===== src/rtl/bcd_pkg.sv =====
// Shared types and helpers for the sequential binary-to-BCD converter.
package bcd_pkg;

  localparam int unsigned BCD_DIGIT_W = 4;

  typedef enum logic [1:0] {
    IDLE,
    SHIFT,
    DONE
  } state_t;

  // Minimum number of decimal digits needed to hold 2^bin_w - 1.
  function automatic int unsigned bcd_digits(input int unsigned bin_w);
    longint unsigned v;
    int unsigned d;
    v = (64'd1 << bin_w) - 64'd1;
    d = 1;
    while (v >= 64'd10) begin
      v = v / 64'd10;
      d = d + 1;
    end
    return d;
  endfunction

endpackage


===== src/rtl/bcd_add3.sv =====
// Double-dabble digit correction: add 3 to a BCD digit that is 5 or more.
import bcd_pkg::*;

module bcd_add3 (
  input  logic [BCD_DIGIT_W-1:0] d,
  output logic [BCD_DIGIT_W-1:0] q
);

  assign q = (d >= BCD_DIGIT_W'(5)) ? d + BCD_DIGIT_W'(3) : d;

endmodule


===== src/rtl/bin_to_bcd_seq.sv =====
// Sequential binary-to-BCD converter, one double-dabble iteration per clock,
// with valid/ready handshakes on input and output.
import bcd_pkg::*;

module bin_to_bcd_seq #(
  parameter int unsigned BIN_W  = 8,
  parameter int unsigned DIGITS = 3
) (
  input  logic                          clk,
  input  logic                          rst_n,
  input  logic                          in_valid,
  output logic                          in_ready,
  input  logic [BIN_W-1:0]              in_bin,
  output logic                          out_valid,
  input  logic                          out_ready,
  output logic [BCD_DIGIT_W*DIGITS-1:0] out_bcd,
  output logic                          busy
);

  localparam int unsigned ACC_W = BCD_DIGIT_W * DIGITS;
  localparam int unsigned CNT_W = $clog2(BIN_W + 1);

  if (DIGITS < bcd_digits(BIN_W)) begin : g_bad_digits
    $error("bin_to_bcd_seq: DIGITS too small for BIN_W");
  end

  state_t             state;
  logic [CNT_W-1:0]   cnt;
  logic [BIN_W-1:0]   bin_sr;
  logic [ACC_W-1:0]   acc;
  logic [ACC_W-1:0]   acc_corr;
  logic [ACC_W-1:0]   acc_next;

  // Per-digit add-3 correction ahead of each shift.
  for (genvar i = 0; i < int'(DIGITS); i++) begin : g_digit
    bcd_add3 u_add3 (
      .d (acc[i*BCD_DIGIT_W +: BCD_DIGIT_W]),
      .q (acc_corr[i*BCD_DIGIT_W +: BCD_DIGIT_W])
    );
  end

  assign acc_next = (acc_corr << 1) | ACC_W'(bin_sr[BIN_W-1]);

  assign in_ready  = (state == IDLE) && rst_n;
  assign busy      = (state == SHIFT);
  assign out_valid = (state == DONE);

  // Final iteration writes the finished accumulator straight into out_bcd.
  always_ff @(posedge clk) begin
    if (!rst_n) begin
      state   <= IDLE;
      cnt     <= '0;
      bin_sr  <= '0;
      acc     <= '0;
      out_bcd <= '0;
    end else begin
      case (state)
        IDLE: begin
          if (in_valid) begin
            bin_sr <= in_bin;
            acc    <= '0;
            cnt    <= '0;
            state  <= SHIFT;
          end
        end
        SHIFT: begin
          bin_sr <= bin_sr << 1;
          acc    <= acc_next;
          cnt    <= cnt + CNT_W'(1);
          if (cnt == CNT_W'(BIN_W - 1)) begin
            out_bcd <= acc_next;
            state   <= DONE;
          end
        end
        DONE: begin
          if (out_ready) state <= IDLE;
        end
        default: state <= IDLE;
      endcase
    end
  end

endmodule


===== config.mk =====
export PLATFORM = ihp-sg13g2
export DESIGN_NAME = bin_to_bcd_seq
export DESIGN_NICKNAME = d
export VERILOG_FILES = /design/src/rtl/bcd_pkg.sv /design/src/rtl/bcd_add3.sv /design/src/rtl/bin_to_bcd_seq.sv
export SDC_FILE = /design/constraint.sdc
export NUM_CORES = 1
export LEC_CHECK = 0
export BUFFER_PORTS_ARGS = -buffer_cell sg13g2_buf_2
export CAP_MARGIN = 10
export CORE_MARGIN = 18
export CORE_UTILIZATION = 45
export DETAILED_ROUTE_END_ITERATION = 8
export GPL_TIMING_DRIVEN = 1
export PLACE_DENSITY = 0.66
export SLEW_MARGIN = 30
export SYNTH_ARGS = -nofsm -noshare
export SYNTH_HDL_FRONTEND = slang
export SYNTH_SLANG_ARGS = --single-unit

===== constraint.sdc =====
create_clock -name clk -period 1.7 [get_ports clk]
set_input_delay 0.34 -clock clk [delete_from_list [all_inputs] [get_ports clk]]
set_output_delay 0.34 -clock clk [all_outputs]
set_load 0.02 [all_outputs]

# == After elaboration in Yosys (flattened, before gate mapping) ==
# Index checks and enable logic that the tools add are counted.
# totals
ff_bits,38
latch_bits,0
mem_bits_rw,0
rom_bits,0
out_inout_bits,15
word_cells,38
mem_count,0
# op_classes
add_sub_neg,4
multipliers,0
div_mod_pow,0
magnitude_cmp,3
eq_ne,6
n_shift,0
muxes,13
n_bitwise,1
n_reduce_logical,6
# ops
operator,count
12-bit one-hot mux with 2 select lines,1
8-bit one-hot mux with 2 select lines,1
"4-bit by 3-bit greater-or-equal comparator with 1-bit output, second input constant",3
12-bit two-way mux,1
4-bit two-way mux,3
12-bit by 1-bit bitwise OR with 12-bit output,1
"4-bit by 2-bit adder with 4-bit output, second input constant",2
8-bit two-way mux,1
4-bit one-hot mux with 2 select lines,1
2-bit two-way mux,3
2-bit one-hot mux with 3 select lines,1
"4-bit by 1-bit adder with 4-bit output, second input constant",1
"4-bit by 3-bit equality test with 1-bit output, second input constant",1
"2-bit by 1-bit != test with 1-bit output, second input constant",2
2-bit AND reduction,2
"3-bit by 2-bit adder with 3-bit output, second input constant",1
3-bit two-way mux,1
3-bit AND reduction,1
"2-bit by 1-bit equality test with 1-bit output, second input constant",1
"2-bit equality test, second input constant",1
2-bit logical NOT,1
"2-bit != test, second input constant",1
2-bit nonzero test,1
1-bit logical AND,1

# == Logic depth before layout (Yosys ltp) ==
# Gate-level depths: netlist of run 1.
# depth
word_depth,4
ltp_mapped,6
mapped_depth_nobuf,5

# == By module ==
# From an unflattened synthesis of run 1, not the netlist that was laid out.
# unflattened
cells_unflattened,243
hier_area_um2,3975.2
# by_module_without_submodules
mod,n_inst,cells_per_inst,area_per_inst_um2,seq_area_each_um2
bin_to_bcd_seq,1,204,3545.3,1861.6
bcd_add3,3,13,143.3,0.0

# == Worst setup path before layout of run 1 ==
# Ideal clock, no wire load.
# synth_timing
path_kind,input port to output port
from,input rst_n
to,output in_ready
t_arrival_ps,788
t_required_ps,1360
path_slack_ps,572
path_stages,3
cell_sequence,buf_1 buf_1 and2_1
# synth_between
elab_chain_len,1
# synth_lines
item,line_no,rtl
start: declaration,bin_to_bcd_seq.sv:10,"input logic rst_n,"
1-bit logical AND,bin_to_bcd_seq.sv:44,assign in_ready = (state == IDLE) && rst_n;
end: declaration,bin_to_bcd_seq.sv:12,"output logic in_ready,"
# Every way passes these cells.

# == Worst setup path in the final report of run 1 ==
# layout_timing
from,register state[0]
to,output busy
# layout_between
elab_chain_len,1
# layout_lines
item,line_no,rtl
start: declaration,bin_to_bcd_seq.sv:27,state_t state;
start signal: assignment,bin_to_bcd_seq.sv:51,state <= IDLE;
start signal: assignment,bin_to_bcd_seq.sv:63,state <= SHIFT;
start signal: assignment,bin_to_bcd_seq.sv:72,state <= DONE;
2-bit by 1-bit equality test with 1-bit output,bin_to_bcd_seq.sv:45,assign busy = (state == SHIFT);
end: declaration,bin_to_bcd_seq.sv:17,output logic busy
# Every way passes these cells.

==> reports/results.txt, run 1 <==
status: finished, final reports clean
Synth Cell Area: 3510 um2
Num CTS Buffers: 9
Seq/Total Area, Yosys: 0.531
Slew HR: 0.870
max-fanout violation count: 0
hold_buf cts: 0
CP endpoint kind: primary output
worst flop-to-flop path startpoint: cnt[1]
area delta synth->final: 18.8%
worst-path fanout max: 8
chip width: 124 um
DR vias: 1,550
Power Density: 419 nW/um2
drt initial violations: 60
FF-to-FF path depth: 5
Leak: 233 nW
setup bufs post-CTS: 0
combinational share of power: 0.055
post-layout util: 0.545
switching share of total power: 0.159
full die area: 15,400 um2
post-DP HPWL: 4290 um
Clock transition at path regs: 0.04 ns
worst path bufs/invs: 3
CP startpoint: state[0]
WP data required: 1.36 ns
Core Area: 7640 um2
Yosys warnings: 1
routed vias/inst: 5.34
VDD IR max: 0.00262 V
pin count of the biggest net entering global routing: 9
Worst Tran Pin Value: 0.327 ns
WP depth: 4
# setup viols final: 0
CP arrival: 1.07 ns
prevailing post-synth register cell: dfrbpq_1
crit-path cells: nand2b_1 > inv_2 > buf_1 > buf_2
clock sink total: 38
Max-Cap Viols: 0
Mean Syn Cell Area: 16.5 um2
worst flop-to-flop path endpoint: out_bcd[2]
row count: 23
tapcells inserted: 0
commonest non-fill, non-tap cells in the layout: dfrbpq_1 (38), tiehi (38), nor2_1 (29), buf_2 (27), o21ai_1 (19)
Clk pwr share: 0.234
Total GRT Usage: 0.0559
Setup TNS Final: 0 ns
Pint: 1.47 mW
CP max stage delay: 0.27 ns
total congestion overflow: 0
register bit total from synthesis: 38
port bufs: 26
Hold Vio Cnt, Final: 0
# diodes: 0
post-CTS resize count: 0
Seq pwr share: 0.711
Placer Congestion: 0.469
starting density of the core: 0.459
Top delay family on crit path: buffers and inverters
Final Skew: 0.00505 ns
Die Y: 124 um
Top Ports: 27
CTS tree: built
total power: 1.74 mW
# DRC: 0
fin crit period: 1.41 ns
post-route design area: 4170 um2
crit path launch type: flip-flop
Crit Path Class: reg -> out
drt pass-1 iters: 4
Critical Path End: busy
Worst Hold Class: in -> reg
clk buf depth: 2
f_max: 0.708 GHz
layout net count: 302
Detail Route Antenna Nets: 0
distinct cell type count after synthesis: 27
final number of max-transition violations: 0
htree depth: 3
worst skew pair latency: 0.22 ns
critical path's slowest cell: dfrbpq_1
Routed WL: 5880 um
post-placement cell area: 4020 um2
RSZ-0062 raised after global routing: no
R2R Setup Slk: 0.48 ns
final critical-path share of the clock period: 0.831
sw power: 277 uW
first-pass GRT wire length: 9460 um
WL per Instance: 20.3 um
vias in the first global route: 1,585
share of cells above drive strength 1: 0.179
clk root buf: buf_4
Syn Inst Count: 212
antenna violations before repair: 0
final cells by class:
| cell class | instances | area, um2 |
|---|---|---|
| fillers | 431 | 3470 |
| tie cells | 38 | 276 |
| multi-input cells | 155 | 1500 |
| clock buffers | 9 | 131 |
| repair buffers | 41 | 347 |
| clock inverters | 2 | 10.9 |
| flip-flops and latches | 38 | 1860 |
| inverters | 7 | 39.9 |
registers in the layout (all words and copies together) (netlist names):
| register | cells |
|---|---|
| state | 2 |
| out_bcd | 12 |
| acc | 12 |
| cnt | 4 |
| bin_sr | 8 |
cell families after synthesis:
logic type / count (synthesis) / synth area share
compound gates: 46 / 0.130
xor+xnor: 2 / 0.00828
buf+inv: 18 / 0.0393
flops: 38 / 0.531
mux: 8 / 0.0419
other cells: 1 / 0.00207
simple gates: 99 / 0.248
worst min-delay path by stage:
stage                    from        end  slack, ns  depth (start not counted)
CTS                 in_bin[0]  bin_sr[0]       0.30                          3
detailed placement     cnt[3]     cnt[3]       0.30                          2
finish              in_bin[0]  bin_sr[0]       0.30                          3
global route        in_bin[0]  bin_sr[0]       0.29                          3
floorplan           bin_sr[0]  bin_sr[0]       0.27                          2
global placement    bin_sr[0]  bin_sr[0]       0.29                          2
power groups by stage:
| stage | Sequential, mW | Clock (mW) | Combinational [mW] |
|---|---|---|---|
| CTS | 1.24 | 0.423 | 0.0959 |
| global route | 1.24 | 0.457 | 0.107 |
| finish | 1.24 | 0.409 | 0.0958 |
| floorplan | 1.25 | 0 | 0.0676 |
| detailed placement | 1.25 | 0 | 0.0957 |
| global placement | 1.25 | 0 | 0.0948 |
tightest hold or removal path: stages:
cell and delay (ns):
buf_2 0.06, nand3_1 0.03, a21oi_1 0.06
routing by layer:
metal	vias to the layer above	GRT usage	routed length, um
Metal4	2	0	75
Metal5	-	0	3
Metal3	13	0.0823	2500
Metal2	666	0.150	3300
Metal1	869	-	-
cell usage after synthesis (4+ instances only):
master	instances	area share
a21oi_1	12	0.031
a22oi_1	12	0.037
and2_1	4	0.010
buf_1	9	0.019
dfrbpq_1	38	0.53
inv_1	6	0.0093
mux2_1	7	0.036
nand2_1	13	0.027
nand2_2	4	0.012
nand2b_1	5	0.013
nand3_1	6	0.016
nor2_1	29	0.060
nor2b_1	10	0.026
nor3_1	17	0.044
o21ai_1	19	0.049
per-stage QoR:
stage	hold slack (ns)	cells	worst slack, ns
after floorplan	0.273	249	0.572
after global placement	0.289	279	0.492
after detailed placement	0.299	279	0.478
after CTS	0.299	290	0.270
after global routing	0.294	290	0.169
final	0.300	290	0.287
No activity file was read; power rests on OpenSTA's default activity.
==> run 2, diff against run 1 <==
Settings changed: PLACE_DENSITY 0.66 to 0.69.
Clock period 1.7 ns to 1.1 ns, I/O delays scaled along.
==> reports/results.txt, run 2 (synthesized netlist as in run 1, its figures left out) <==
largest registers: acc (12), out_bcd (12), bin_sr (8)
port bufs: 26 (unchanged)
most frequent CP cell: buf_8
crit path launch type: flip-flop
worst flop-to-flop path startpoint: cnt[1]
worst skew pair latency: 0.22 ns (about the same)
most common cell after layout, fill and taps aside: tiehi
total congestion overflow: 0 (unchanged)
Top delay family on crit path: simple AND/OR/NAND/NOR gates
Clock transition at path regs: 0.04 ns (about the same)
Detail Route Antenna Nets: 0 (unchanged)
Hold Vio Cnt, Final: 0 (unchanged)
# diodes: 0 (unchanged)
CTS tree: built
Max-Cap Viols: 0 (unchanged)
VDD IR max: 0.00476 V (+82%)
CP startpoint: cnt[1]
Power Density: 625 nW/um2 (+49%)
WL per Instance: 20.3 um (+0.10%)
WP depth: 6 (+2)
Crit Path Class: reg -> reg
layout net count: 309 (+2.3%)
post-layout util: 0.565 (+0.0192)
CP max stage delay: 0.22 ns (-0.05 ns)
starting density of the core: 0.459 (unchanged)
chip width: 124 um (unchanged)
f_max: 0.971 GHz
# DRC: 0 (unchanged)
routed vias/inst: 5.38 (+0.67%)
area delta synth->final: 23.0%
WP data required: 1.18 ns (-0.18 ns)
CP endpoint kind: flip-flop
htree depth: 3 (unchanged)
Worst Tran Pin Value: 0.250 ns (-0.0773 ns)
Core Area: 7640 um2 (unchanged)
most used routing layer: Metal2
worst-path fanout max: 8 (unchanged)
critical path's slowest cell: dfrbpq_1
first-pass GRT wire length: 9560 um (+1.1%)
row count: 23 (unchanged)
clk root buf: buf_4
Top Ports: 27 (unchanged)
final number of max-transition violations: 0 (unchanged)
Worst Hold Class: in -> reg
Die Y: 124 um (unchanged)
drt pass-1 iters: 4 (unchanged)
Num CTS Buffers: 9 (unchanged)
R2R Setup Slk: 0.07 ns (-0.41 ns)
drt initial violations: 104 (+73%)
Leak: 221 nW (-5.2%)
Metal4 Use GR: 0 (unchanged)
fin crit period: 1.03 ns
Placer Congestion: 0.465 (-0.77%)
Slew HR: 0.900 (+0.0308)
Routed WL: 6030 um (+2.5%)
vias in the first global route: 1,637 (+3.3%)
routing usage on Metal3: 0.0833 (+0.000915)
worst flop-to-flop path endpoint: out_bcd[7]
DR vias: 1,598 (+3.1%)
clock sink total: 38 (unchanged)
hold_buf cts: 0 (unchanged)
final critical-path share of the clock period: 0.936
FF-to-FF path depth: 6 (+1)
post-DP HPWL: 4520 um (+5.2%)
commonest non-fill, non-tap cells in the layout: tiehi (38), dfrbpq_1 (36), nor2_1 (29), buf_2 (29), o21ai_1 (19)
post-route design area: 4310 um2 (+3.5%)
worst path bufs/invs: 2 (-1)
full die area: 15,400 um2 (unchanged)
Total GRT Usage: 0.0559 (unchanged)
post-placement cell area: 4090 um2 (+1.5%)
antenna violations before repair: 0 (unchanged)
Metal2 usage: 0.149 (-0.00122)
# setup viols final: 0 (unchanged)
CP arrival: 1.11 ns (+0.04 ns)
status: finished, final reports clean
Final Skew: 0.00421 ns (-0.000833 ns)
max-fanout violation count: 0 (unchanged)
tapcells inserted: 0 (unchanged)
crit-path cells: nand3_1 > nor3_2 > buf_8 > buf_8 > nor2_1 > nor3_1
pin count of the biggest net entering global routing: 9 (unchanged)
clk buf depth: 2 (unchanged)
Critical Path End: out_bcd[7]
Min Hold Slack: 0.199 ns (-0.101 ns)
share of cells above drive strength 1: 0.209 (+0.0294)
run 2: changes by cell type in the layout (fill, tap and decap cells not counted), sizes merged:
cell	previous run	this run
buf	50	57
run 2: how the worst min path moves through the flow:
stage | slack, ns | start | end | cells past startpoint
after detailed placement | 0.30 | bin_sr[3] | bin_sr[3] | 2
after global routing | 0.19 | in_bin[0] | bin_sr[0] | 3
after floorplan | 0.27 | bin_sr[0] | bin_sr[0] | 2
final | 0.20 | in_bin[0] | bin_sr[0] | 3
after CTS | 0.19 | in_bin[0] | bin_sr[0] | 3
after global placement | 0.29 | bin_sr[0] | bin_sr[0] | 2
run 2: worst min-delay path, stage by stage:
cell     delay (ns)
buf_2          0.06
nand3_1        0.04
a21oi_1        0.07
run 2: what timing repair did:
action / CTS / global route
pin swaps: 0 / 2
setup endpoints to repair: 1 / 16
gates resized for setup: 1 / 7
setup buffers: 1 / 3
run 2: per-layer routing:
metal,routed length [um],vias to the layer above
Metal3,2510,15
Metal5,0,-
Metal2,3430,695
Metal1,-,888
Metal4,83,0
run 2: cell type report:
cell class	instances	area, um2
fillers	457	3320
flip-flops and latches	38	1870
multi-input cells	155	1500
repair buffers	48	490
tie cells	38	276
clock buffers	9	131
inverters	7	39.9
clock inverters	2	10.9
run 2: power by group:
part	internal (mW)	switching, mW	total, mW
Combinational	0.0729	0.0939	0.167
Sequential	1.90	0.0142	1.92
Clock	0.305	0.307	0.613
run 2: through the flow:
step	std cells	power (mW)	setup slack [ns]	TNS (ns)
after floorplan	249	2.04	0.126	0
after global placement	282	2.10	0.104	0
after detailed placement	282	2.10	0.0399	0
after CTS	294	2.72	0.00135	0
after global routing	297	2.80	-0.0171	-0.0305
final	297	2.70	0.0703	0
==> run 3, diff against run 2 <==
==> constraint.sdc (replaced) <==
create_clock -name clk -period 1.1 [get_ports clk]
set_input_delay 0.22 -clock clk [delete_from_list [all_inputs] [get_ports clk]]
set_output_delay 0.22 -clock clk [all_outputs]
set_load 0.01 [all_outputs]
==> reports/results.txt, run 3 (synthesized netlist as in run 1, its figures left out) <==
status: finished, final reports clean
Worst Tran Pin Value: 0.182 ns (-0.0682 ns)
# setup viols final: 0 (unchanged)
Clock transition at path regs: 0.04 ns (about the same)
crit path launch type: flip-flop
Max-Cap Viols: 0 (unchanged)
Worst Hold Class: in -> reg
full die area: 15,400 um2 (unchanged)
DR vias: 1,626 (+1.8%)
layout net count: 305 (-1.3%)
# DRC: 0 (unchanged)
Power Density: 636 nW/um2 (+1.7%)
port bufs: 26 (unchanged)
htree depth: 3 (unchanged)
CP arrival: 0.81 ns (-0.30 ns)
Final Skew: 0.00480 ns (+0.000582 ns)
worst skew pair latency: 0.23 ns (about the same)
starting density of the core: 0.459 (unchanged)
commonest non-fill, non-tap cells in the layout: tiehi (38), dfrbpq_1 (36), buf_2 (31), nor2_1 (29), o21ai_1 (19)
vias in the first global route: 1,591 (-2.8%)
pin count of the biggest net entering global routing: 9 (unchanged)
post-DP HPWL: 4550 um (+0.78%)
Total GRT Usage: 0.0566 (+0.000789)
post-placement cell area: 4060 um2 (-0.62%)
hold_buf cts: 0 (unchanged)
clock sink total: 38 (unchanged)
Slew HR: 0.928 (+0.0272)
Core Area: 7640 um2 (unchanged)
final number of max-transition violations: 0 (unchanged)
most common cell after layout, fill and taps aside: tiehi
clk buf depth: 2 (unchanged)
post-route design area: 4240 um2 (-1.8%)
VDD IR max: 0.0222 V (+370%)
Routed WL: 6080 um (+0.95%)
chip width: 124 um (unchanged)
Setup TNS Final: 0 ns (unchanged)
worst flop-to-flop path endpoint: bin_sr[7]
drt pass-1 iters: 4 (unchanged)
clk root buf: buf_4
Crit Path Class: reg -> out
row count: 23 (unchanged)
drt initial violations: 82 (-21%)
WHS Endpoint: bin_sr[0]
Placer Congestion: 0.464 (-0.15%)
largest registers: acc (12), out_bcd (12), bin_sr (8)
WP data required: 0.88 ns (-0.30 ns)
HP Start: in_bin[0]
Top Ports: 27 (unchanged)
routed vias/inst: 5.55 (+3.1%)
area delta synth->final: 20.8%
FF-to-FF path depth: 6 (unchanged)
f_max: 0.974 GHz (+0.28%)
total congestion overflow: 0 (unchanged)
share of cells above drive strength 1: 0.208 (-0.000563)
# diodes: 0 (unchanged)
tapcells inserted: 0 (unchanged)
first-pass GRT wire length: 9600 um (+0.38%)
Die Y: 124 um (unchanged)
Hold Vio Cnt, Final: 0 (unchanged)
CTS tree: built
number of fill cells: 439 (-3.9%)
CP endpoint kind: primary output
R2R Setup Slk: 0.10 ns (+0.03 ns)
final critical-path share of the clock period: 0.933 (-0.00264)
fin crit period: 1.03 ns (-0.00290 ns)
RSZ-0062 raised after global routing: no
worst flop-to-flop path startpoint: state[1]
worst-path fanout max: 8 (unchanged)
Detail Route Antenna Nets: 0 (unchanged)
hold path cells: 3 (unchanged)
WL per Instance: 20.8 um (+2.3%)
max-fanout violation count: 0 (unchanged)
Leak: 229 nW (+3.4%)
Num CTS Buffers: 9 (unchanged)
antenna violations before repair: 0 (unchanged)
[run 3: cell types whose count changed in the layout (fill, tap and decap cells not counted), sizes merged]
cell  previous run  this run
buf             57        53
[run 3: where the power goes]
part	total [mW]	internal (mW)	switching (mW)
sequential	1.92	1.90	0.0152
clock	0.616	0.305	0.311
combinational	0.159	0.0705	0.0886
[run 3: repair_timing]
item | in CTS | in global routing
setup buffers | 1 | 0
endpoints found under the setup margin | 1 | 7
gates resized for setup | 3 | 4
gates cloned | 0 | 0
pin swaps | 0 | 0
[run 3: worst max-delay path by stage]
stage	end	from	slack (ns)
2_1_floorplan	out_bcd[5]	cnt[0]	0.13
3_3_place_gp	busy	state[0]	0.08
3_5_place_dp	out_bcd[9]	state[0]	0.06
4_1_cts	busy	state[1]	0.02
5_1_grt	bin_sr[7]	state[1]	0.0004
6_report	busy	state[1]	0.07
[run 3: through the flow]
stage / utilization / power [mW] / worst slack, ns / hold WS [ns] / cells
final: 0.555 / 2.69 / 0.0732 / 0.176 / 293
after global routing: 0.555 / 2.79 / 0.000435 / 0.162 / 293
after CTS: 0.552 / 2.70 / 0.0170 / 0.170 / 293
after detailed placement: 0.532 / 2.09 / 0.0637 / 0.284 / 281
after global placement: 0.532 / 2.09 / 0.0848 / 0.284 / 281
after floorplan: - / 2.04 / 0.127 / 0.273 / 249
[run 3: cell type report]
class,count,area [um2],share of cell area
Sequential cell,38,1870,0.440
Tie cell,38,276,0.0651
Clock inverter,2,10.9,0.00257
Multi-Input combinational cell,155,1510,0.355
Inverter,7,39.9,0.00942
Clock buffer,9,131,0.0308
Timing Repair Buffer,44,408,0.0964
[run 3: worst max-delay path: stages, from the launching register on]
cell,delay (ns)
dfrbpq_2,0.22
nand2b_2,0.14
inv_2,0.05
buf_8,0.08
buf_2,0.08
[run 3: routing by layer]
layer   wire length (um)  vias up  share of wire  GRT usage
Metal5                 0        -              0          0
Metal4               160        0          0.026          0
Metal3              2480       30           0.41     0.0812
Metal2              3440      718           0.57      0.155
Metal1                 -      878              -          -
